The PDK used here is IHP SG13G2 with a modified .lib file: the timing, capacitance and power values were changed, while the .lef, .gds and wire RC files are unchanged. All results below are for the modified .lib, and differ from what the original PDK gives.

==> src/rtl/riscv_wb.sv <==
// Writeback stage: buffers {rd, data} results in a 2-deep FIFO and drains them into the register file.
// Latency: one cycle minimum from accept to the register-file write. Bypass taps the youngest buffered entry.
// Backpressure: ack drops when both entries are full or a flush is in progress. wb_rf_busy stalls the drain.
//
// Ports:
//   clk, rstn                                  clock, asynchronous active-low reset
//   mem_wb_rdy/ack, mem_wb_rd, mem_wb_data     result handshake from the memory stage
//   wb_flush                                   drop every buffered result
//   wb_rf_busy                                 register-file write port unavailable this cycle
//   wb_rf_we/addr/data                         register-file write port
//   wb_fwd_vld/rd/data                         bypass from the youngest buffered result
//   wb_instret                                 64-bit count of retired results
module riscv_wb (
  input  logic        clk,
  input  logic        rstn,
  input  logic        mem_wb_rdy,
  output logic        mem_wb_ack,
  input  logic [31:0] mem_wb_data,
  input  logic [4:0]  mem_wb_rd,
  input  logic        wb_flush,
  input  logic        wb_rf_busy,
  output logic        wb_rf_we,
  output logic [4:0]  wb_rf_addr,
  output logic [31:0] wb_rf_data,
  output logic        wb_fwd_vld,
  output logic [4:0]  wb_fwd_rd,
  output logic [31:0] wb_fwd_data,
  output logic [63:0] wb_instret
);

  typedef struct packed {
    logic [4:0]  rd;
    logic [31:0] data;
  } entry_t;

  entry_t      fifo_q [2];
  logic        wr_ptr_q;
  logic        rd_ptr_q;
  logic [1:0]  count_q;
  logic [63:0] instret_q;

  logic        push;
  logic        retire;
  logic        not_empty;
  logic [1:0]  count_d;
  entry_t      head;
  entry_t      youngest;

  assign not_empty = (count_q != 2'd0);
  assign head      = fifo_q[rd_ptr_q];
  // The youngest entry sits just behind the write pointer.
  assign youngest  = fifo_q[~wr_ptr_q];

  // Ack depends only on registered occupancy and the flush, never on rdy.
  assign mem_wb_ack = (count_q != 2'd2) & ~wb_flush;
  assign push       = mem_wb_rdy & mem_wb_ack;
  assign retire     = not_empty & ~wb_rf_busy & ~wb_flush;

  always_comb begin
    wb_rf_we    = 1'b0;
    wb_rf_addr  = '0;
    wb_rf_data  = '0;
    wb_fwd_vld  = 1'b0;
    wb_fwd_rd   = '0;
    wb_fwd_data = '0;
    if (not_empty) begin
      wb_rf_addr = head.rd;
      wb_rf_data = head.data;
      // x0 entries retire silently: no write strobe.
      wb_rf_we   = retire & (head.rd != 5'd0);
      if (youngest.rd != 5'd0) begin
        wb_fwd_vld  = 1'b1;
        wb_fwd_rd   = youngest.rd;
        wb_fwd_data = youngest.data;
      end
    end
  end

  always_comb begin
    count_d = count_q;
    if (wb_flush) begin
      count_d = 2'd0;
    end else begin
      // A simultaneous push and retire leaves occupancy unchanged.
      case ({push, retire})
        2'b10:   count_d = count_q + 2'd1;
        2'b01:   count_d = count_q - 2'd1;
        default: count_d = count_q;
      endcase
    end
  end

  always_ff @(posedge clk or negedge rstn) begin
    if (!rstn) begin
      for (int i = 0; i < 2; i++) begin
        fifo_q[i] <= '0;
      end
      wr_ptr_q  <= 1'b0;
      rd_ptr_q  <= 1'b0;
      count_q   <= 2'd0;
      instret_q <= '0;
    end else begin
      count_q <= count_d;
      if (wb_flush) begin
        wr_ptr_q <= 1'b0;
        rd_ptr_q <= 1'b0;
      end else begin
        if (push) begin
          fifo_q[wr_ptr_q] <= '{rd: mem_wb_rd, data: mem_wb_data};
          wr_ptr_q         <= ~wr_ptr_q;
        end
        if (retire) begin
          rd_ptr_q  <= ~rd_ptr_q;
          instret_q <= instret_q + 64'd1;
        end
      end
    end
  end

  assign wb_instret = instret_q;

endmodule

==> config.mk <==
export PLATFORM = ihp-sg13g2
export DESIGN_NAME = riscv_wb
export DESIGN_NICKNAME = d
export VERILOG_FILES = /design/src/rtl/riscv_wb.sv
export SDC_FILE = /design/constraint.sdc
export NUM_CORES = 1
export LEC_CHECK = 0
export ABC_AREA = 1
export BUFFER_PORTS_ARGS = -buffer_cell sg13g2_buf_4
export CELL_PAD_IN_SITES_DETAIL_PLACEMENT = 0
export CELL_PAD_IN_SITES_GLOBAL_PLACEMENT = 1
export CORE_MARGIN = 25
export CORE_UTILIZATION = 39
export CTS_BUF_LIST = sg13g2_buf_4 sg13g2_buf_8
export CTS_CLUSTER_DIAMETER = 80
export DETAILED_ROUTE_END_ITERATION = 10
export GPL_ROUTABILITY_DRIVEN = 1
export LIB_FILES = /design/modified/sg13g2_stdcell_typ_1p20V_25C.lib
export PLACE_DENSITY_LB_ADDON = 0.1
export SYNTH_ARGS = -nofsm -noshare
export SYNTH_HDL_FRONTEND = slang
export SYNTH_SLANG_ARGS = --single-unit
==> constraint.sdc <==
create_clock -name clk -period 2.45 [get_ports clk]
set_input_delay 0.49 -clock clk [delete_from_list [all_inputs] [get_ports clk]]
set_output_delay 0.49 -clock clk [all_outputs]
set_load 0.01 [all_outputs]
==> ihp-sg13g2_excerpts/config.mk <==
# Excerpt of ihp-sg13g2/config.mk
# A value set with ?= is a default, which the design's own settings replace.
export DONT_USE_CELLS += \
sg13g2_lgcp_1 \
sg13g2_sighold \
sg13g2_slgcp_1 \
sg13g2_dfrbp_2
export IO_PLACER_V ?= Metal2
export IO_PLACER_H ?= Metal3
export MIN_ROUTING_LAYER    ?= Metal2
export MAX_ROUTING_LAYER    ?= Metal5
==> ihp-sg13g2_excerpts/tech.lef <==
# Excerpt of ihp-sg13g2/lef/sg13g2_tech.lef
LAYER Metal2
  TYPE ROUTING ;
  DIRECTION VERTICAL ;
  PITCH 0.48 ;
  WIDTH 0.20 ;
END Metal2
LAYER Metal3
  TYPE ROUTING ;
  DIRECTION HORIZONTAL ;
  PITCH 0.42 ;
  WIDTH 0.20 ;
END Metal3
LAYER Metal4
  TYPE ROUTING ;
  DIRECTION VERTICAL ;
  PITCH 0.48 ;
  WIDTH 0.20 ;
END Metal4
LAYER Metal5
  TYPE ROUTING ;
  DIRECTION HORIZONTAL ;
  PITCH 0.42 ;
  WIDTH 0.20 ;
END Metal5
# Excerpt of ihp-sg13g2/lef/sg13g2_stdcell.lef
SITE CoreSite
  CLASS CORE ;
  SIZE 0.48 BY 3.78 ;
END CoreSite
==> ihp-sg13g2_excerpts/setRC.tcl <==
# Excerpt of ihp-sg13g2/setRC.tcl
# kohm/um and pF/um, for estimates until the routed wires are extracted.
set_layer_rc -layer Metal2 -resistance 2.53519E-03 -capacitance 1.69121E-04
set_layer_rc -layer Metal3 -resistance 1.54329E-03 -capacitance 1.82832E-04
set_layer_rc -layer Metal4 -resistance 6.31424E-04 -capacitance 1.66454E-04
set_layer_rc -layer Metal5 -resistance 6.84051E-04 -capacitance 8.57431E-05
set_wire_rc -signal -resistance 2.07259E-03 -capacitance 1.73072E-04
set_wire_rc -clock -resistance 2.48603E-03 -capacitance 1.44812E-04
==> ihp-sg13g2_excerpts/modified/cells.lib <==
/* modified .lib: these are not the original PDK's values */
/* Excerpt of the modified library that the flow read. It holds, for a selection of cell families,
   the type with the most instances after synthesis (run 1). Some cells of the worst setup path
   after synthesis (run 1) are included. Delay tables are given for some arcs of that path, cut to
   the rows and columns near its slews and loads. Where several tables fit an arc's edges, the
   slowest sets its delay; tables that set no delay on this path are left out. The other tables are
   samples, cut to their first index points. Other cells, attributes and tables are omitted. */
/* /design/modified/sg13g2_stdcell_typ_1p20V_25C.lib (modified) */
library (sg13g2_stdcell_typ_1p20V_25C) {
  delay_model : table_lookup;
  capacitive_load_unit (1,pf);
  leakage_power_unit : "1pW";
  time_unit : "1ns";
  voltage_unit : "1V";
  input_threshold_pct_fall : 50;
  input_threshold_pct_rise : 50;
  nom_voltage : 1.2;
  output_threshold_pct_fall : 50;
  output_threshold_pct_rise : 50;
  slew_lower_threshold_pct_fall : 20;
  slew_lower_threshold_pct_rise : 20;
  slew_upper_threshold_pct_fall : 80;
  slew_upper_threshold_pct_rise : 80;
  power_lut_template (POWER_7x7ds1) {
    variable_1 : input_transition_time;
    variable_2 : total_output_net_capacitance;
  }
  lu_table_template (TIMING_DELAY_7x7ds1) {
    variable_1 : input_net_transition;
    variable_2 : total_output_net_capacitance;
  }
  power_lut_template (passive_POWER_7x1ds1) {
    variable_1 : input_transition_time;
  }
  cell (sg13g2_a21oi_1) {
    area : 9.072;
    cell_leakage_power : 127.069;
    pin (Y) {
      direction : "output";
      function : "!((A1*A2)+B1)";
      internal_power () {
        related_pin : "B1";
        rise_power (POWER_7x7ds1) {
          index_1 ("0.0186, 0.0966, 0.174");
          index_2 ("0.001, 0.0234");
          values ( \
            "0.00251345, 0.00301494", \
            "0.00244683, 0.00273601", \
            "0.00261942, 0.00265021" \
          );
        }
      }
    }
    pin (A1) {
      direction : "input";
      capacitance : 0.00328517;
    }
    pin (A2) {
      direction : "input";
      capacitance : 0.00332394;
    }
    pin (B1) {
      direction : "input";
      capacitance : 0.00313734;
    }
  }
  cell (sg13g2_a21oi_2) {
    area : 14.5152;
    pin (Y) {
      direction : "output";
      function : "!((A1*A2)+B1)";
      timing () {
        related_pin : "B1";
        timing_sense : negative_unate;
        timing_type : combinational;
        when : "(A1 * !A2)";
        cell_rise (TIMING_DELAY_7x7ds1) {
          index_1 ("0.0186, 0.0966");
          index_2 ("0.001, 0.0468");
          values ( \
            "0.0337673, 0.148846", \
            "0.0554856, 0.178445" \
          );
        }
      }
    }
    pin (A1) {
      direction : "input";
      capacitance : 0.00633621;
    }
    pin (A2) {
      direction : "input";
      capacitance : 0.00662751;
    }
    pin (B1) {
      direction : "input";
      capacitance : 0.00614772;
    }
  }
  cell (sg13g2_and2_1) {
    area : 9.072;
    cell_leakage_power : 158.251;
    pin (X) {
      direction : "output";
      function : "(A*B)";
      timing () {
        related_pin : "A";
        timing_sense : positive_unate;
        timing_type : combinational;
        cell_rise (TIMING_DELAY_7x7ds1) {
          index_1 ("0.0186, 0.0966, 0.174");
          index_2 ("0.001, 0.0234, 0.039");
          values ( \
            "0.0755791, 0.153993, 0.203815", \
            "0.112275, 0.191799, 0.241534", \
            "0.136357, 0.216822, 0.266815" \
          );
        }
      }
    }
    pin (A) {
      direction : "input";
      capacitance : 0.00383927;
    }
    pin (B) {
      direction : "input";
      capacitance : 0.00382954;
    }
  }
  cell (sg13g2_buf_1) {
    area : 7.2576;
    cell_leakage_power : 144.515;
    pin (X) {
      direction : "output";
      function : "A";
    }
    pin (A) {
      direction : "input";
      capacitance : 0.0024671;
    }
  }
  cell (sg13g2_buf_8) {
    area : 23.5872;
    pin (X) {
      direction : "output";
      function : "A";
      timing () {
        related_pin : "A";
        timing_sense : positive_unate;
        timing_type : combinational;
        cell_rise (TIMING_DELAY_7x7ds1) {
          index_1 ("0.0186, 0.0966, 0.174");
          index_2 ("0.001, 0.1872, 0.312");
          values ( \
            "0.0731902, 0.168611, 0.226077", \
            "0.122719, 0.21968, 0.276951", \
            "0.154942, 0.254475, 0.311623" \
          );
        }
      }
    }
    pin (A) {
      direction : "input";
      capacitance : 0.0093367;
    }
  }
  cell (sg13g2_dfrbpq_1) {
    area : 48.9888;
    cell_leakage_power : 474.78;
    pin (Q) {
      direction : "output";
      function : "IQ";
      timing () {
        related_pin : "CLK";
        timing_sense : non_unate;
        timing_type : rising_edge;
        cell_rise (TIMING_DELAY_7x7ds1) {
          index_1 ("0.0186, 0.0966, 0.174");
          index_2 ("0.001, 0.0234, 0.039");
          values ( \
            "0.137555, 0.194969, 0.233087", \
            "0.170617, 0.228538, 0.266758", \
            "0.193206, 0.25102, 0.28923" \
          );
        }
      }
    }
    pin (CLK) {
      direction : "input";
      capacitance : 0.00337901;
      internal_power () {
        rise_power (passive_POWER_7x1ds1) {
          index_1 ("0.0186, 0.0966, 0.174");
          values ( \
            "0.0079537, 0.00767556, 0.00769457" \
          );
        }
      }
    }
    pin (D) {
      direction : "input";
      capacitance : 0.00173194;
    }
    pin (RESET_B) {
      direction : "input";
      capacitance : 0.00620573;
    }
    ff (IQ,IQN) {
      clear : "RESET_B'";
      clocked_on : "CLK";
      next_state : "D";
    }
  }
  cell (sg13g2_inv_1) {
    area : 5.4432;
    cell_leakage_power : 59.853;
    pin (Y) {
      direction : "output";
      function : "!(A)";
      timing () {
        related_pin : "A";
        timing_sense : negative_unate;
        timing_type : combinational;
        cell_rise (TIMING_DELAY_7x7ds1) {
          index_1 ("0.0186, 0.0966");
          index_2 ("0.001, 0.0234, 0.039");
          values ( \
            "0.0277623, 0.114611, 0.172985", \
            "0.0537751, 0.171962, 0.232662" \
          );
        }
      }
    }
    pin (A) {
      direction : "input";
      capacitance : 0.00381371;
    }
  }
  cell (sg13g2_mux2_1) {
    area : 18.144;
    cell_leakage_power : 204.461;
    pin (X) {
      direction : "output";
      function : "(!S*A0)+(S*A1)";
      timing () {
        related_pin : "A0";
        timing_sense : positive_unate;
        timing_type : combinational;
        cell_rise (TIMING_DELAY_7x7ds1) {
          index_1 ("0.0186, 0.0966");
          index_2 ("0.001, 0.0234, 0.039");
          values ( \
            "0.0940926, 0.1782, 0.231068", \
            "0.136389, 0.220893, 0.273875" \
          );
        }
      }
    }
    pin (A0) {
      direction : "input";
      capacitance : 0.00361472;
    }
    pin (A1) {
      direction : "input";
      capacitance : 0.00374999;
    }
    pin (S) {
      direction : "input";
      capacitance : 0.0065654;
    }
  }
  cell (sg13g2_nand2_1) {
    area : 7.2576;
    cell_leakage_power : 99.1196;
    pin (Y) {
      direction : "output";
      function : "!(A*B)";
      internal_power () {
        related_pin : "B";
        rise_power (POWER_7x7ds1) {
          index_1 ("0.0186, 0.0966");
          index_2 ("0.001, 0.0234, 0.039");
          values ( \
            "0.00174552, 0.00187754, 0.00185545", \
            "0.00160901, 0.00175573, 0.00176038" \
          );
        }
      }
    }
    pin (A) {
      direction : "input";
      capacitance : 0.00389601;
    }
    pin (B) {
      direction : "input";
      capacitance : 0.00402046;
    }
  }
  cell (sg13g2_nand3_1) {
    area : 9.072;
    pin (Y) {
      direction : "output";
      function : "!(A*B*C)";
      timing () {
        related_pin : "A";
        timing_sense : negative_unate;
        timing_type : combinational;
        cell_fall (TIMING_DELAY_7x7ds1) {
          index_1 ("0.0966, 0.174, 0.3294");
          index_2 ("0.001, 0.0234, 0.039");
          values ( \
            "0.0666438, 0.208398, 0.298247", \
            "0.0822079, 0.242236, 0.333863", \
            "0.10382, 0.298759, 0.399479" \
          );
        }
      }
    }
    pin (A) {
      direction : "input";
      capacitance : 0.00388769;
    }
    pin (B) {
      direction : "input";
      capacitance : 0.00406281;
    }
    pin (C) {
      direction : "input";
      capacitance : 0.00402188;
    }
  }
  cell (sg13g2_nand4_1) {
    area : 10.8864;
    pin (Y) {
      direction : "output";
      function : "!(A*B*C*D)";
      timing () {
        related_pin : "A";
        timing_sense : negative_unate;
        timing_type : combinational;
        cell_fall (TIMING_DELAY_7x7ds1) {
          index_1 ("0.0186, 0.0966, 0.174");
          index_2 ("0.001, 0.0234");
          values ( \
            "0.0548565, 0.226762", \
            "0.0799524, 0.258721", \
            "0.0976349, 0.290635" \
          );
        }
      }
    }
    pin (A) {
      direction : "input";
      capacitance : 0.00387589;
    }
    pin (B) {
      direction : "input";
      capacitance : 0.00406396;
    }
    pin (C) {
      direction : "input";
      capacitance : 0.00408924;
    }
    pin (D) {
      direction : "input";
      capacitance : 0.00404911;
    }
  }
  cell (sg13g2_nor2_1) {
    area : 7.2576;
    cell_leakage_power : 103.654;
    pin (Y) {
      direction : "output";
      function : "!(A+B)";
    }
    pin (A) {
      direction : "input";
      capacitance : 0.00431777;
    }
    pin (B) {
      direction : "input";
      capacitance : 0.00414507;
    }
  }
  cell (sg13g2_nor2_2) {
    area : 10.8864;
    pin (Y) {
      direction : "output";
      function : "!(A+B)";
      timing () {
        related_pin : "B";
        timing_sense : negative_unate;
        timing_type : combinational;
        cell_rise (TIMING_DELAY_7x7ds1) {
          index_1 ("0.174, 0.3294");
          index_2 ("0.001, 0.0234, 0.039");
          values ( \
            "0.0733323, 0.190703, 0.250661", \
            "0.090615, 0.241896, 0.314691" \
          );
        }
      }
    }
    pin (A) {
      direction : "input";
      capacitance : 0.00824071;
    }
    pin (B) {
      direction : "input";
      capacitance : 0.00795813;
    }
  }
  cell (sg13g2_o21ai_1) {
    area : 9.072;
    cell_leakage_power : 150.702;
    pin (Y) {
      direction : "output";
      function : "!((A1+A2)*B1)";
      timing () {
        related_pin : "A1";
        timing_sense : negative_unate;
        timing_type : combinational;
        cell_rise (TIMING_DELAY_7x7ds1) {
          index_1 ("0.0186, 0.0966, 0.174");
          index_2 ("0.001, 0.0234");
          values ( \
            "0.0728572, 0.243753", \
            "0.10393, 0.279075", \
            "0.124134, 0.309304" \
          );
        }
      }
    }
    pin (A1) {
      direction : "input";
      capacitance : 0.00455159;
    }
    pin (A2) {
      direction : "input";
      capacitance : 0.00450981;
    }
    pin (B1) {
      direction : "input";
      capacitance : 0.004333;
    }
  }
  cell (sg13g2_or2_1) {
    area : 9.072;
    pin (X) {
      direction : "output";
      function : "(A+B)";
      timing () {
        related_pin : "A";
        timing_sense : positive_unate;
        timing_type : combinational;
        cell_fall (TIMING_DELAY_7x7ds1) {
          index_1 ("0.0186, 0.0966, 0.174");
          index_2 ("0.001, 0.0234, 0.039");
          values ( \
            "0.0732554, 0.124327, 0.152789", \
            "0.0964495, 0.148171, 0.176658", \
            "0.11265, 0.165701, 0.194407" \
          );
        }
      }
    }
    pin (A) {
      direction : "input";
      capacitance : 0.00291312;
    }
    pin (B) {
      direction : "input";
      capacitance : 0.0027106;
    }
  }
  cell (sg13g2_or4_1) {
    area : 14.5152;
    cell_leakage_power : 90.5996;
    pin (X) {
      direction : "output";
      function : "(A+B+C+D)";
    }
    pin (A) {
      direction : "input";
      capacitance : 0.00305366;
    }
    pin (B) {
      direction : "input";
      capacitance : 0.00294664;
    }
    pin (C) {
      direction : "input";
      capacitance : 0.00290798;
    }
    pin (D) {
      direction : "input";
      capacitance : 0.0028111;
    }
  }
  cell (sg13g2_xnor2_1) {
    area : 14.5152;
    cell_leakage_power : 169.447;
    pin (Y) {
      direction : "output";
      function : "!(A^B)";
      timing () {
        related_pin : "B";
        timing_sense : positive_unate;
        timing_type : combinational;
        when : "A";
        cell_fall (TIMING_DELAY_7x7ds1) {
          index_1 ("0.0966, 0.174");
          index_2 ("0.001, 0.0234");
          values ( \
            "0.108116, 0.205526", \
            "0.129738, 0.228351" \
          );
        }
      }
    }
    pin (A) {
      direction : "input";
      capacitance : 0.00584666;
    }
    pin (B) {
      direction : "input";
      capacitance : 0.00529184;
    }
  }
}
# results with the modified .lib
-- Yosys cells after proc, flatten, opt, wreduce, memory -nomap -nowiden
Index checks and enable logic that the tools add are counted.
W data, S select, Z words.
- add/sub/neg operators: 3
- multipliers: 0
- div/mod/pow operators: 0
- magnitude comparators: 4
- equality and inequality tests: 3
- shift operators: 0
- muxes and demuxes: 24
- bitwise gates (word level): 12
- reduce and logical (&&, ||, !) cells: 9
- operator list (operator ; count):
    $mux W37 ; 7
    $mux W32 ; 3
    $bwmux W74 ; 1
    $add A64 B1 Y64 const B ; 1
    $demux W37 S1 ; 1
    $mux W5 ; 3
    $reduce_bool A5 Y1 ; 2
    $mux W1 ; 7
    $ge A2 B2 Y1 const B ; 3
    $not A1 Y2 ; 3
    $reduce_bool A2 Y1 ; 3
    $and A1 B1 Y1 ; 5
    $not A1 Y1 ; 4
    $pmux W2 S2 ; 1
    $reduce_and A2 Y1 ; 2
    $reduce_bool A3 Y1 ; 1
    $add A2 B1 Y2 const B ; 1
    $eq A2 B1 Y1 const B ; 1
    $eq A2 B2 Y1 const B ; 1
    $lt A2 B1 Y1 const B ; 1
    $mux W2 ; 1
    $ne A2 B2 Y1 const B ; 1
    $sub A2 B1 Y2 const B ; 1
    $logic_and A1 B1 Y1 ; 1
- flip-flop bits (word level): 142
- bits in latches: 0
- bits in writable memories: 0
- memory bits (read-only): 0
- word-level logic and storage cells: 63
- memories kept: 0

-- Longest topological paths before layout
Gate-level depths: netlist (run 1).
- depth after elaboration: 8
- gate-level depth with buffers: 14
- mapped depth without buffers: 14

-- Least setup slack after synthesis (run 1)
No wires, ideal clock.
- kind: input -> register
- start point: input port wb_flush
- end point: register instret_q[49], in the netlist wb_instret[49]
- arrival time: 2.540 ns
- data required time: 2.340 ns
- slack: -0.200 ns
- cell stages on the path: 13
- buffers on the path: 1
- path through: or2_1 a21oi_2 buf_8 nand4_1 nor2_2 nand4_1 nor2_2 nand4_1 nor2_2 nand4_1 nor2_2 nand3_1 xnor2_1
- word-level cells in the longest chain between the ends: 3
- ends and longest elaborated chain (element ; RTL line ; source):
    start, declared ; 20 ; input logic wb_flush,
    $not A1 Y1 (no line) * ; - ;
    $and A1 B1 Y1 ; 57 ; assign retire = not_empty & ~wb_rf_busy & ~wb_flush;
    $reduce_and A2 Y1 (no line) * ; - ;
    end signal, assigned ; 114 ; instret_q <= instret_q + 64'd1;
    end, declared ; 40 ; logic [63:0] instret_q;
Mark *: on every way between the ends. The rest lies on a longest branch, timed or not.
A chain may end at the register's enable or synchronous reset.

-- Final worst setup path (run 1)
- start point: register wr_ptr_q
- end point: output port wb_fwd_data[25]
- word-level cells in the longest chain between the ends: 8
- ends and longest elaborated chain (element ; RTL line ; source):
    start, declared ; 37 ; logic wr_ptr_q;
    start signal, assigned ; 110 ; wr_ptr_q <= ~wr_ptr_q;
    $not A1 Y1 * ; 52 ; assign youngest = fifo_q[~wr_ptr_q];
    $not A1 Y2 * ; 52 ;
    $mux W37 (implied by the code) * (3 in series) ; 52 ;
    $reduce_bool A5 Y1 ; 71 ; if (youngest.rd != 5'd0) begin
    $mux W32 * ; 71 ;
    $mux W32 * ; 66 ; if (not_empty) begin
    end, declared ; 27 ; output logic [31:0] wb_fwd_data,
Mark *: on every way between the ends. The rest lies on a longest branch, timed or not. The select of a mux whose other input is x is not followed.

-- Cells and area after synthesis (run 1), for the excerpt's cell types
- cells by type (library cell ; count ; total area (sq um)):
    dfrbpq_1 ; 142 ; 6956.4
    nand2_1 ; 130 ; 943.5
    a21oi_1 ; 128 ; 1161.2
    inv_1 ; 102 ; 555.2
    nor2_1 ; 71 ; 515.3
    o21ai_1 ; 63 ; 571.5
    buf_1 ; 38 ; 275.8
    xnor2_1 ; 27 ; 391.9
    nand4_1 ; 24 ; 261.3
    mux2_1 ; 21 ; 381.0
    nand3_1 ; 16 ; 145.2
    and2_1 ; 5 ; 45.4
    nor2_2 ; 4 ; 43.5
    buf_8 ; 1 ; 23.6
    a21oi_2 ; 1 ; 14.5
    or4_1 ; 1 ; 14.5
    or2_1 ; 1 ; 9.1
    types not in the excerpt (11) ; 64 ; 687.7
    total ; 839 ; 12996.5

-- Cell delays on the worst setup path before layout (run 1)
No wires, ideal clock.
- kind: input -> register
- input arrival: 0.4900 ns
- arc by arc (library cell ; pins ; edge in and out ; input slew (ns) ; fanout ; output load (pF) ; cell delay (ns)):
    or2_1 ; A->X ; fall->fall ; 0.0000 ; 1 ; 0.0060 ; 0.0791
    a21oi_2 ; B1->Y ; fall->rise ; 0.0287 ; 1 ; 0.0095 ; 0.0581
    buf_8 ; A->X ; rise->rise ; 0.0560 ; 9 ; 0.0365 ; 0.1153
    nand4_1 ; A->Y ; rise->fall ; 0.0433 ; 4 ; 0.0189 ; 0.2018
    nor2_2 ; B->Y ; fall->rise ; 0.2301 ; 3 ; 0.0132 ; 0.1501
    nand4_1 ; A->Y ; rise->fall ; 0.1261 ; 2 ; 0.0130 ; 0.1855
    nor2_2 ; B->Y ; fall->rise ; 0.1928 ; 6 ; 0.0242 ; 0.2001
    nand4_1 ; A->Y ; rise->fall ; 0.1698 ; 3 ; 0.0171 ; 0.2345
    nor2_2 ; B->Y ; fall->rise ; 0.2310 ; 4 ; 0.0166 ; 0.1698
    nand4_1 ; A->Y ; rise->fall ; 0.1428 ; 2 ; 0.0130 ; 0.1910
    nor2_2 ; B->Y ; fall->rise ; 0.1822 ; 7 ; 0.0280 ; 0.2113
    nand3_1 ; A->Y ; rise->fall ; 0.1830 ; 2 ; 0.0084 ; 0.1373
    xnor2_1 ; B->Y ; fall->fall ; 0.1129 ; 1 ; 0.0017 ; 0.1159
- arrival time: 2.5397 ns
- data required time: 2.3397 ns
- slack: -0.2000 ns

# results with the modified .lib
==> results.md, run 1 <==
- Predominant post-synthesis flop cell: dfrbpq_1
- Placed inst area: 0.0163 sq mm
- # diodes: 0
- Area added between synthesis and finish: 35.7%
- Leak: about 1.3 uW
- Worst-case setup margin in the final layout: 0.167 ns
- Share of post-route cells with drive strength above 1: 0.228
- Achievable Freq: 438 MHz
- Startpoint types: flip-flop
- FF-to-FF Start: wb_instret[5]
- Via/cell ratio: 5.46
- Crit path largest cell delay: 0.22 ns
- Outcome: finished with violations
- Avg Inst Size Synth: 15.5 sq um
- PortBufs: 182
- Pre-Repair DR Iteration Count: 4
- # H-tree levels: 5
- Tap cells: 0
- Non-filler cells, final: between 1000 and 1500
- Post-synthesis cell type count: 28
- DR vias: 6388
- Max transition margin: 0.860
- DIE WIDTH: 233 um
- Clock Skews: about 0.0058 ns
- Sum of negative setup slack: 0 ns
- Netlist Area Pre-Place: 0.0130 sq mm
- Reg2Reg Depth: 14
- Ports: 183
- Mapped Cells: ~840
- CP required: 1.96 ns
- CTS tree: done
- Initial antenna violation count: 0
- Routed WL per cell: approximately 27 um
- PwrDens: around 470 mW/mm^2
- CP Max Fanout: 8
- DR DRC count: 0
- Worst R2R Setup Slack: 0.30 ns
- Multi-input combinational cell area: 0.00518 sq mm
- Clock Sinks: approximately 140
- Hpwl dp: ~25 mm
- Final hold viol count: 0
- Reg2Reg Capture Point: wb_instret[41]
- Pins over their slew limit: 0
- Final min period: around 2.3 ns
- Final setup fails: 0
- GP Congestion: 0.548
- Longest Clk Path Bufs: 3
- WL final: 31.3 mm
- Initial DRC count: about 300
- Seq/Total Area, Yosys: 0.535
- Mapped Nets: 881
- Post-route ant nets: 0
- Vias in the first global route: 6804
- Critical path's slowest cell: dfrbpq_1
- Commonest non-fill, non-tap cell in the layout: buf_4
- Global-route wire length before repair: 47.5 mm
- Placed Instances: 1104
- Max-fanout violation count: 1
- Final Cycle Share: 0.932
- Maximum VDD drop: 8.34 mV
- CTS Buf Count: 49
- WP data arrival: 1.79 ns
- Critical path capture point type: output pin
- Clock Tree Root: buf_8
- FILL cells: 1867
- Reg area: 0.00696 sq mm
- Total track usage: 0.0770
- Most frequent cells in the layout: 184 x buf_4, 142 x dfrbpq_1, 128 x nand2_1
- Initial Util: 0.402
- Num rows: 47
- Total gr overflow: 0
- Yosys warnings: 1
- Worst Setup SP: wr_ptr_q
- Total power: 8340 uW
- Place WS: -0.0376 ns
- Min-delay worst type: flip-flop to flip-flop
- Hold EP: wb_instret[63]
- Largest net degree at the start of global routing: 17
- Synth Register Bits: 142
- RSZ-0062 raised after global routing: yes
- Die height: 233 um
- Fin nets: approximately 1200
- Worst-Margin Slew: 0.352 ns
- Failing checks: max-fanout violations
- Critical path class: flip-flop to output pin
- Max-cap violations: 0
- Post-route cell area: 0.0176 sq mm
- Worst hold start: wb_instret[63]
- Core area: ~0.032 sq mm
- Skew-Pair Late Insertion Delay: 0.43 ns
- Hold Path Stages: 1
- Cells along the critical path: buf_8 -> nand2_1 -> o21ai_1 -> nand3_1 -> nand2_1 -> nand2_1 -> inv_1 -> buf_8 -> buf_1 -> a21oi_1 -> buf_4
- Die ar.: around 0.054 sq mm
- Most used cell, CP: nand2_1
- Reg clk slew, reported paths: around 0.040 ns
[power breakdown]
group	switching, uW	internal [uW]
logic	1600	1390
registers	377	2860
clock network	831	1270
total	2810	5520
[worst max-delay path, delay by kind of cell (launching register included)]
family,cells,cell delay [ns]
simple gates,4,0.33
flops,1,0.22
buf+inv,5,0.67
compound gates,2,0.16
[synthesized netlist by cell type, types with 5 or more instances]
cell / number / area [sq um]
dfrbpq_1: 142 / 6960
nand2_1: 130 / 943
a21oi_1: 128 / 1160
inv_1: 102 / 555
nor2_1: 71 / 515
o21ai_1: 63 / 572
buf_1: 38 / 276
xnor2_1: 27 / 392
nand4_1: 24 / 261
mux2_1: 21 / 381
nor2b_1: 21 / 191
nand3_1: 16 / 145
xor2_1: 13 / 189
nor3_1: 10 / 90.7
nand2b_1: 6 / 54.4
nor4_1: 6 / 65.3
and2_1: 5 / 45.4
[cells by family (layout without fill, tap and decap cells)]
family / after synthesis / in the layout / share of synthesized area
compound gates: 194 / 194 / 0.137
simple gates: 298 / 298 / 0.186
mux: 21 / 21 / 0.0293
xor+xnor: 40 / 40 / 0.0447
buf+inv: 144 / 474 / 0.0680
flops: 142 / 142 / 0.535
[how the worst max path moves through the flow]
stage / end / slack, ns
floorplan: wb_instret[49] / -0.20
global placement: wb_instret[41] / 0.001
global route: wb_fwd_data[25] / -0.02
CTS: wb_fwd_data[19] / 0.03
detailed placement: wb_instret[41] / -0.04
finish: wb_fwd_data[25] / 0.17
[registers in the layout (all words and copies together) (netlist names)]
register / flops
fifo_q: 74
wb_instret: 64
count_q: 2
rd_ptr_q: 1
wr_ptr_q: 1
[through the flow]
stage / hold WS [ns] / utilization
global placement: 0.257 / 0.503
floorplan: 0.259 / -
global route: 0.227 / 0.546
detailed placement: 0.255 / 0.503
CTS: 0.242 / 0.542
finish: 0.260 / 0.546
[layer usage]
layer | global-route usage | vias up | routed length [um]
Metal1 | - | 3513 | -
Metal2 | 0.189 | 2842 | 16900
Metal3 | 0.126 | 33 | 14100
Metal4 | 0 | 0 | 282
Metal5 | 0 | - | 0
[layout make-up]
| class | count | area share |
|---|---|---|
| Multi-Input combinational cell | 553 | 0.294 |
| Timing Repair Buffer | 306 | 0.208 |
| Clock buffer | 49 | 0.0656 |
| Sequential cell | 142 | 0.395 |
| Clock inverter | 14 | 0.00432 |
| Inverter | 105 | 0.0333 |
[repair_timing]
item / CTS / global route
endpoints found under the setup margin: 36 / 63
setup buffers: 0 / 2
hold buffers: 0 / 0
pin swaps: 0 / 7
resized for setup: 5 / 18
Power figures use the tool's default switching activity.
==> inputs of run 2 (changes only) <==
--- a/config.mk
+++ b/config.mk
@@ -6,7 +6,7 @@
 export NUM_CORES = 1
 export LEC_CHECK = 0
 export ABC_AREA = 1
-export BUFFER_PORTS_ARGS = -buffer_cell sg13g2_buf_4
+export BUFFER_PORTS_ARGS = -buffer_cell sg13g2_buf_2
 export CELL_PAD_IN_SITES_DETAIL_PLACEMENT = 0
 export CELL_PAD_IN_SITES_GLOBAL_PLACEMENT = 1
 export CORE_MARGIN = 25
# results with the modified .lib
==> run 2 against run 1 <==
The flow still finishes with violations (max-fanout violations). Total power is 4.5% lower. Via count grew 0.63%. Sequential power about the same. Clock power barely moved. Utilization fell by 3.2 points. Die area did not move. Sequential share of layout area grew 2.5 points. Critical path depth decreased by 4. Highest routed layer unchanged.
==> results.md, run 2 (same netlist as run 1, synthesis figures left out) <==
- Ports: 183 (unchanged)
- Metal3 usage: 0.125 (-0.000881)
- Clock Sinks: 142 (unchanged)
- Clock Skews: 0.00842 ns (+0.00264 ns)
- Failing checks: max-fanout violations
- Achievable Freq: 442 MHz (+0.94%)
- Max-fanout violation count: 1 (unchanged)
- Metal2 Usage GRT: 0.189 (about the same)
- Pre-Repair DR Iteration Count: 4 (unchanged)
- Metal3 Routed Length: 14.1 mm (about the same)
- Cts hold-fix bufs: 0 (unchanged)
- Hpwl dp: 25.5 mm (+0.17%)
- Post-route ant nets: 0 (unchanged)
- Initial antenna violation count: 0 (unchanged)
- DR vias: 6428 (+0.63%)
- Via/cell ratio: 5.53 (+1.2%)
- Most frequent cells in the layout: 201 x buf_2, 141 x dfrbpq_1, 130 x nand2_1
- Share of post-route cells with drive strength above 1: 0.234 (+0.00653)
- Vias in the first global route: 6672 (-1.9%)
- Final hold viol count: 0 (unchanged)
- Worst Setup SP: count_q[1]
- Metal2 WL: 17.0 mm (+0.29%)
- Num rows: 47 (unchanged)
- Skew-Pair Late Insertion Delay: 0.43 ns (about the same)
- RSZ-0062 raised after global routing: no
- CTS Buf Count: 49 (unchanged)
- WL final: 31.5 mm (+0.88%)
- Final setup fails: 0 (unchanged)
- Global-route wire length before repair: 47.4 mm (-0.30%)
- PortBufs: 182 (unchanged)
- Total track usage: 0.0768 (-0.000194)
- Total gr overflow: 0 (unchanged)
- Worst hold start: wb_instret[63]
- Max transition margin: 0.856 (-0.00339)
- Max-cap violations: 0 (unchanged)
- Critical path class: flip-flop to output pin
- Maximum VDD drop: 5.05 mV (-39%)
- Total power: 7960 uW (-4.5%)
- Min-delay worst type: flip-flop to flip-flop
- Worst-case setup margin in the final layout: 0.188 ns (+0.0212 ns)
- Outcome: finished with violations
- # H-tree levels: 5 (unchanged)
- Final min period: 2.26 ns (-0.0212 ns)
- Area added between synthesis and finish: 27.7%
- Tap cells: 0 (unchanged)
- CP required: 1.96 ns (about the same)
- Reg clk slew, reported paths: 0.04 ns (about the same)
- PwrDens: 479 mW/mm^2 (+1.4%)
- Fin nets: 1192 (-0.58%)
- GP Congestion: 0.552 (+0.68%)
- Longest Clk Path Bufs: 3 (unchanged)
- Reg with most FFs: fifo_q
- # diodes: 0 (unchanged)
- DIE WIDTH: 233 um (unchanged)
- Final Cycle Share: 0.923 (-0.00865)
- Clock Tree Root: buf_8
- CP Max Fanout: 8 (unchanged)
- WP data arrival: 1.77 ns (-0.02 ns)
- Critical path capture point type: output pin
- Global route hottest layer: Metal2
- Die height: 233 um (unchanged)
- FILL cells: 1941 (+4.0%)
- Initial Util: 0.402 (unchanged)
- Place WS: -0.0304 ns (+0.00723 ns)
- Commonest non-fill, non-tap cell in the layout: buf_2
- FF-to-FF Start: wb_instret[1]
- Metal4 routed WL: 513 um (+82%)
- Largest net degree at the start of global routing: 17 (unchanged)
- Worst-Margin Slew: 0.361 ns (+0.00849 ns)
- Core area: 0.0323 sq mm (unchanged)
- CTS tree: done
- Max reg flops: 74 (unchanged)
- Pins over their slew limit: 0 (unchanged)
- Routed WL per cell: 27.1 um (+1.5%)
- Die ar.: 0.0541 sq mm (unchanged)
- DR DRC count: 0 (unchanged)
- Startpoint types: flip-flop
- Initial DRC count: 218 (-28%)
- Metal4 usage: 0.000400 (+0.000400)
- Leak: 1.38 uW (+3.4%)
==> run 2: metrics by stage <==
step / cell area, sq um / instances / hold WS [ns] / util / setup TNS, ns
2_1_floorplan: 13000 / 839 / 0.259 / - / -1.36
3_5_place_dp: 15300 / 1095 / 0.255 / 0.473 / -0.108
5_1_grt: 16600 / 1162 / 0.238 / 0.514 / 0
4_1_cts: 16500 / 1158 / 0.240 / 0.512 / 0
6_report: 16600 / 1162 / 0.262 / 0.514 / 0
3_3_place_gp: 15300 / 1095 / 0.255 / 0.473 / 0
==> run 2: routing by layer <==
metal / share of wire / up-vias
Metal2: 0.54 / 2872
Metal4: 0.016 / 0
Metal3: 0.45 / 62
Metal1: - / 3494
Metal5: 0 / -
==> run 2: layout make-up <==
class	instances	area, sq um	area share
Sequential cell	142	6960	0.419
Multi-Input combinational cell	553	5170	0.311
Clock buffer	49	1160	0.0696
Timing Repair Buffer	299	2650	0.160
Clock inverter	14	76.2	0.00459
Inverter	105	590	0.0355
==> run 2: repair_timing <==
action	CTS	global route
pin swaps	0	2
setup buffers	0	4
resized for setup	4	9
endpoints found under the setup margin	32	44
hold endpoints to repair	0	0
==> run 2: critical path, cell delays in order (launching register included) <==
cell      delay, ns
dfrbpq_1       0.22
nor2_1         0.11
inv_1          0.09
buf_1          0.31
buf_1          0.28
o21ai_1        0.08
a21oi_1        0.11
buf_2          0.15
==> run 2: worst paths after layout <==
path	end	slack (ns)	cells after the start
setup / recovery	wb_rf_data[3]	0.19	7
hold / removal	wb_instret[63]	0.26	1
setup reg to reg	wb_instret[41]	0.28	14
hold reg to reg	wb_instret[63]	0.26	1
max in group asynchronous	wb_instret[39]	1.34	4
min in group asynchronous	wb_instret[53]	0.56	2
==> run 2: where the power goes <==
| part | switching (uW) | total, uW | internal (uW) |
|---|---|---|---|
| Combinational | 1600 | 2640 | 1040 |
| Sequential | 356 | 3210 | 2860 |
| Clock | 836 | 2110 | 1270 |
| Total | 2790 | 7960 | 5170 |
==> inputs of run 3 (changes only) <==
--- a/config.mk
+++ b/config.mk
@@ -10,11 +10,12 @@
 export CELL_PAD_IN_SITES_DETAIL_PLACEMENT = 0
 export CELL_PAD_IN_SITES_GLOBAL_PLACEMENT = 1
 export CORE_MARGIN = 25
-export CORE_UTILIZATION = 39
+export CORE_UTILIZATION = 47
 export CTS_BUF_LIST = sg13g2_buf_4 sg13g2_buf_8
 export CTS_CLUSTER_DIAMETER = 80
 export DETAILED_ROUTE_END_ITERATION = 10
 export GPL_ROUTABILITY_DRIVEN = 1
+export HOLD_SLACK_MARGIN = 0.06
 export LIB_FILES = /design/modified/sg13g2_stdcell_typ_1p20V_25C.lib
 export PLACE_DENSITY_LB_ADDON = 0.1
 export SYNTH_ARGS = -nofsm -noshare
==> constraint.sdc (replaced) <==
create_clock -name clk -period 2.85 [get_ports clk]
set_input_delay 0.57 -clock clk [delete_from_list [all_inputs] [get_ports clk]]
set_output_delay 0.57 -clock clk [all_outputs]
set_load 0.01 [all_outputs]
# results with the modified .lib
==> run 3 against run 2 <==
The flow still finishes with violations (max-fanout violations). Largest power group unchanged. Highest routed layer is now Metal5. Critical endpoint is now wb_rf_data[14]. Via count grew 0.86%. Die area shrank 13%. First-iteration DRC count is 47% higher. Critical path depth increased by 1.
==> results.md, run 3 (same netlist as run 1, synthesis figures left out) <==
- Outcome: finished with violations
- Failing checks: max-fanout violations
- CTS tree: done
- Crit path largest cell delay: 0.36 ns (+0.05 ns)
- Total power: 6740 uW (-15%)
- Final hold viol count: 0 (unchanged)
- Hpwl dp: 24.4 mm (-4.2%)
- Maximum VDD drop: 6.36 mV (+26%)
- DR DRC count: 0 (unchanged)
- Final min period: 2.66 ns
- Net Sw Power: 2370 uW (-15%)
- PwrDens: 413 mW/mm^2 (-14%)
- RSZ-0062 raised after global routing: no
- Post-route ant nets: 0 (unchanged)
- Pins over their slew limit: 0 (unchanged)
- Achievable Freq: 376 MHz
- Comb power frac: 0.321 (-0.011)
- WP data arrival: 2.09 ns (+0.32 ns)
- Metal3 Routed Length: 13.5 mm (-3.8%)
- Largest net degree at the start of global routing: 17 (unchanged)
- Most frequent cells in the layout: 194 x buf_2, 142 x dfrbpq_1, 130 x nand2_1
- Clock Tree Root: buf_8
- Startpoint types: flip-flop
- Pre-Repair DR Iteration Count: 4 (unchanged)
- CP required: 2.28 ns (+0.32 ns)
- Metal4 routed WL: 511 um (-0.39%)
- Reg clk slew, reported paths: 0.04 ns (about the same)
- Sequential Power Share: 0.411 (+0.007)
- Total gr overflow: 0 (unchanged)
- Die height: 216 um (-7.0%)
- Cells along the critical path: nor2_1 -> inv_1 -> buf_1 -> buf_1 -> buf_2 -> o21ai_1 -> a21oi_1 -> buf_2
- Reg with most FFs: fifo_q
- Die ar.: 0.0468 sq mm (-13%)
- Ports: 183 (unchanged)
- GP Congestion: 0.529 (-4.1%)
- Skew-Pair Late Insertion Delay: 0.43 ns (about the same)
- Leak: 0.970 uW (-30%)
- Switching share of power: 0.352 (+0.00162)
- Core area: 0.0269 sq mm (-17%)
- Post-route cell area: 0.0163 sq mm (-1.8%)
- DIE WIDTH: 216 um (-7.0%)
- Metal2 WL: 16.5 mm (-3.0%)
- Clock Sinks: 142 (unchanged)
- Final setup fails: 0 (unchanged)
- Max transition margin: 0.774 (-0.0825)
- Longest Clk Path Bufs: 3 (unchanged)
- Routed WL per cell: 26.7 um (-1.6%)
- Placed Instances: 1079 (-1.5%)
- Max reg flops: 74 (unchanged)
- # diodes: 0 (unchanged)
- Placed inst area: 0.0151 sq mm (-1.5%)
- Vias in the first global route: 6666 (-0.090%)
- Total track usage: 0.0852 (+0.00837)
- Non-filler cells, final: 1142 (-1.7%)
- Initial DRC count: 321 (+47%)
- Clock Skews: 0.00753 ns (-0.000894 ns)
- Tap cells: 0 (unchanged)
- Fin nets: 1172 (-1.7%)
- # H-tree levels: 5 (unchanged)
- PortBufs: 182 (unchanged)
- Min-delay worst type: flip-flop to flip-flop
- WL final: 30.5 mm (-3.3%)
- Hold Slack: 0.267 ns (+0.00471 ns)
- Max-fanout violation count: 1 (unchanged)
- Cts hold-fix bufs: 0 (unchanged)
- Worst-Margin Slew: 0.568 ns (+0.207 ns)
- Initial Util: 0.483 (+0.0807)
- Post-CTS setup repair buffer count: 0 (unchanged)
- Area added between synthesis and finish: 25.5%
- CP Max Fanout: 8 (unchanged)
- Share of post-route cells with drive strength above 1: 0.221 (-0.0134)
- Sum of negative setup slack: 0 ns (unchanged)
- Critical path class: flip-flop to output pin
- Commonest non-fill, non-tap cell in the layout: buf_2
- Int Pwr: 4360 uW (-16%)
- CTS Buf Count: 49 (unchanged)
- Critical path capture point type: output pin
- Critical path's slowest cell: buf_1
- Initial antenna violation count: 0 (unchanged)
- Global-route wire length before repair: 46.0 mm (-2.9%)
- Final Cycle Share: 0.934
- Clock power frac: 0.269 (+0.004)
- Max-cap violations: 0 (unchanged)
- DR vias: 6483 (+0.86%)
- Via/cell ratio: 5.68 (+2.6%)
- Num rows: 43 (-8.5%)
## run 3: changes by cell type in the layout (fill, tap and decap cells not counted), sizes merged
cell  previous run  this run
buf            348       328
## run 3: worst paths after layout
kind | from | end | slack (ns) | cells after the start
max in group asynchronous | rstn | fifo_q[40] | 1.49 | 4
setup reg to reg | wb_instret[5] | wb_instret[54] | 0.42 | 13
setup / recovery | count_q[1] | wb_rf_data[14] | 0.19 | 8
hold reg to reg | wb_instret[63] | wb_instret[63] | 0.27 | 1
min in group asynchronous | rstn | wb_instret[53] | 0.62 | 2
hold / removal | wb_instret[63] | wb_instret[63] | 0.27 | 1
## run 3: power groups by stage
| stage | Sequential [uW] | Combinational [uW] | Clock [uW] |
|---|---|---|---|
| after global routing | 2810 | 2410 | 1920 |
| after detailed placement | 2790 | 2180 | 0 |
| after floorplan | 2720 | 1190 | 0 |
| final | 2770 | 2160 | 1810 |
| after global placement | 2790 | 2170 | 0 |
| after CTS | 2770 | 2200 | 1830 |
## run 3: timing repair
item | in CTS | in global routing
cloned | 0 | 0
setup endpoints to repair | 12 | 20
gates resized for setup | 2 | 3
## run 3: per-layer routing
layer	track usage	share of wire
Metal5	0	0.00023
Metal3	0.135	0.44
Metal4	0.0000923	0.017
Metal2	0.214	0.54
## run 3: final cells by class
cell class / instances / area [sq um]
Clock buffer: 49 / 1160
Clock inverter: 14 / 76.2
Fill cell: 1471 / 10600
Inverter: 105 / 584
Multi-Input combinational cell: 553 / 5160
Sequential cell: 142 / 6960
Timing Repair Buffer: 279 / 2380
## run 3: critical path, delay by kind of cell (launching register included)
family	cells	cell delay, ns
simple gates	1	0.12
compound gates	2	0.18
flops	1	0.22
buf+inv	5	1.14
## run 3: stage by stage
stage	util	setup slack, ns
after floorplan	-	0.120
after global placement	0.560	0.126
after detailed placement	0.560	0.0582
after CTS	0.606	0.0571
after global routing	0.606	0.0217
final	0.606	0.188
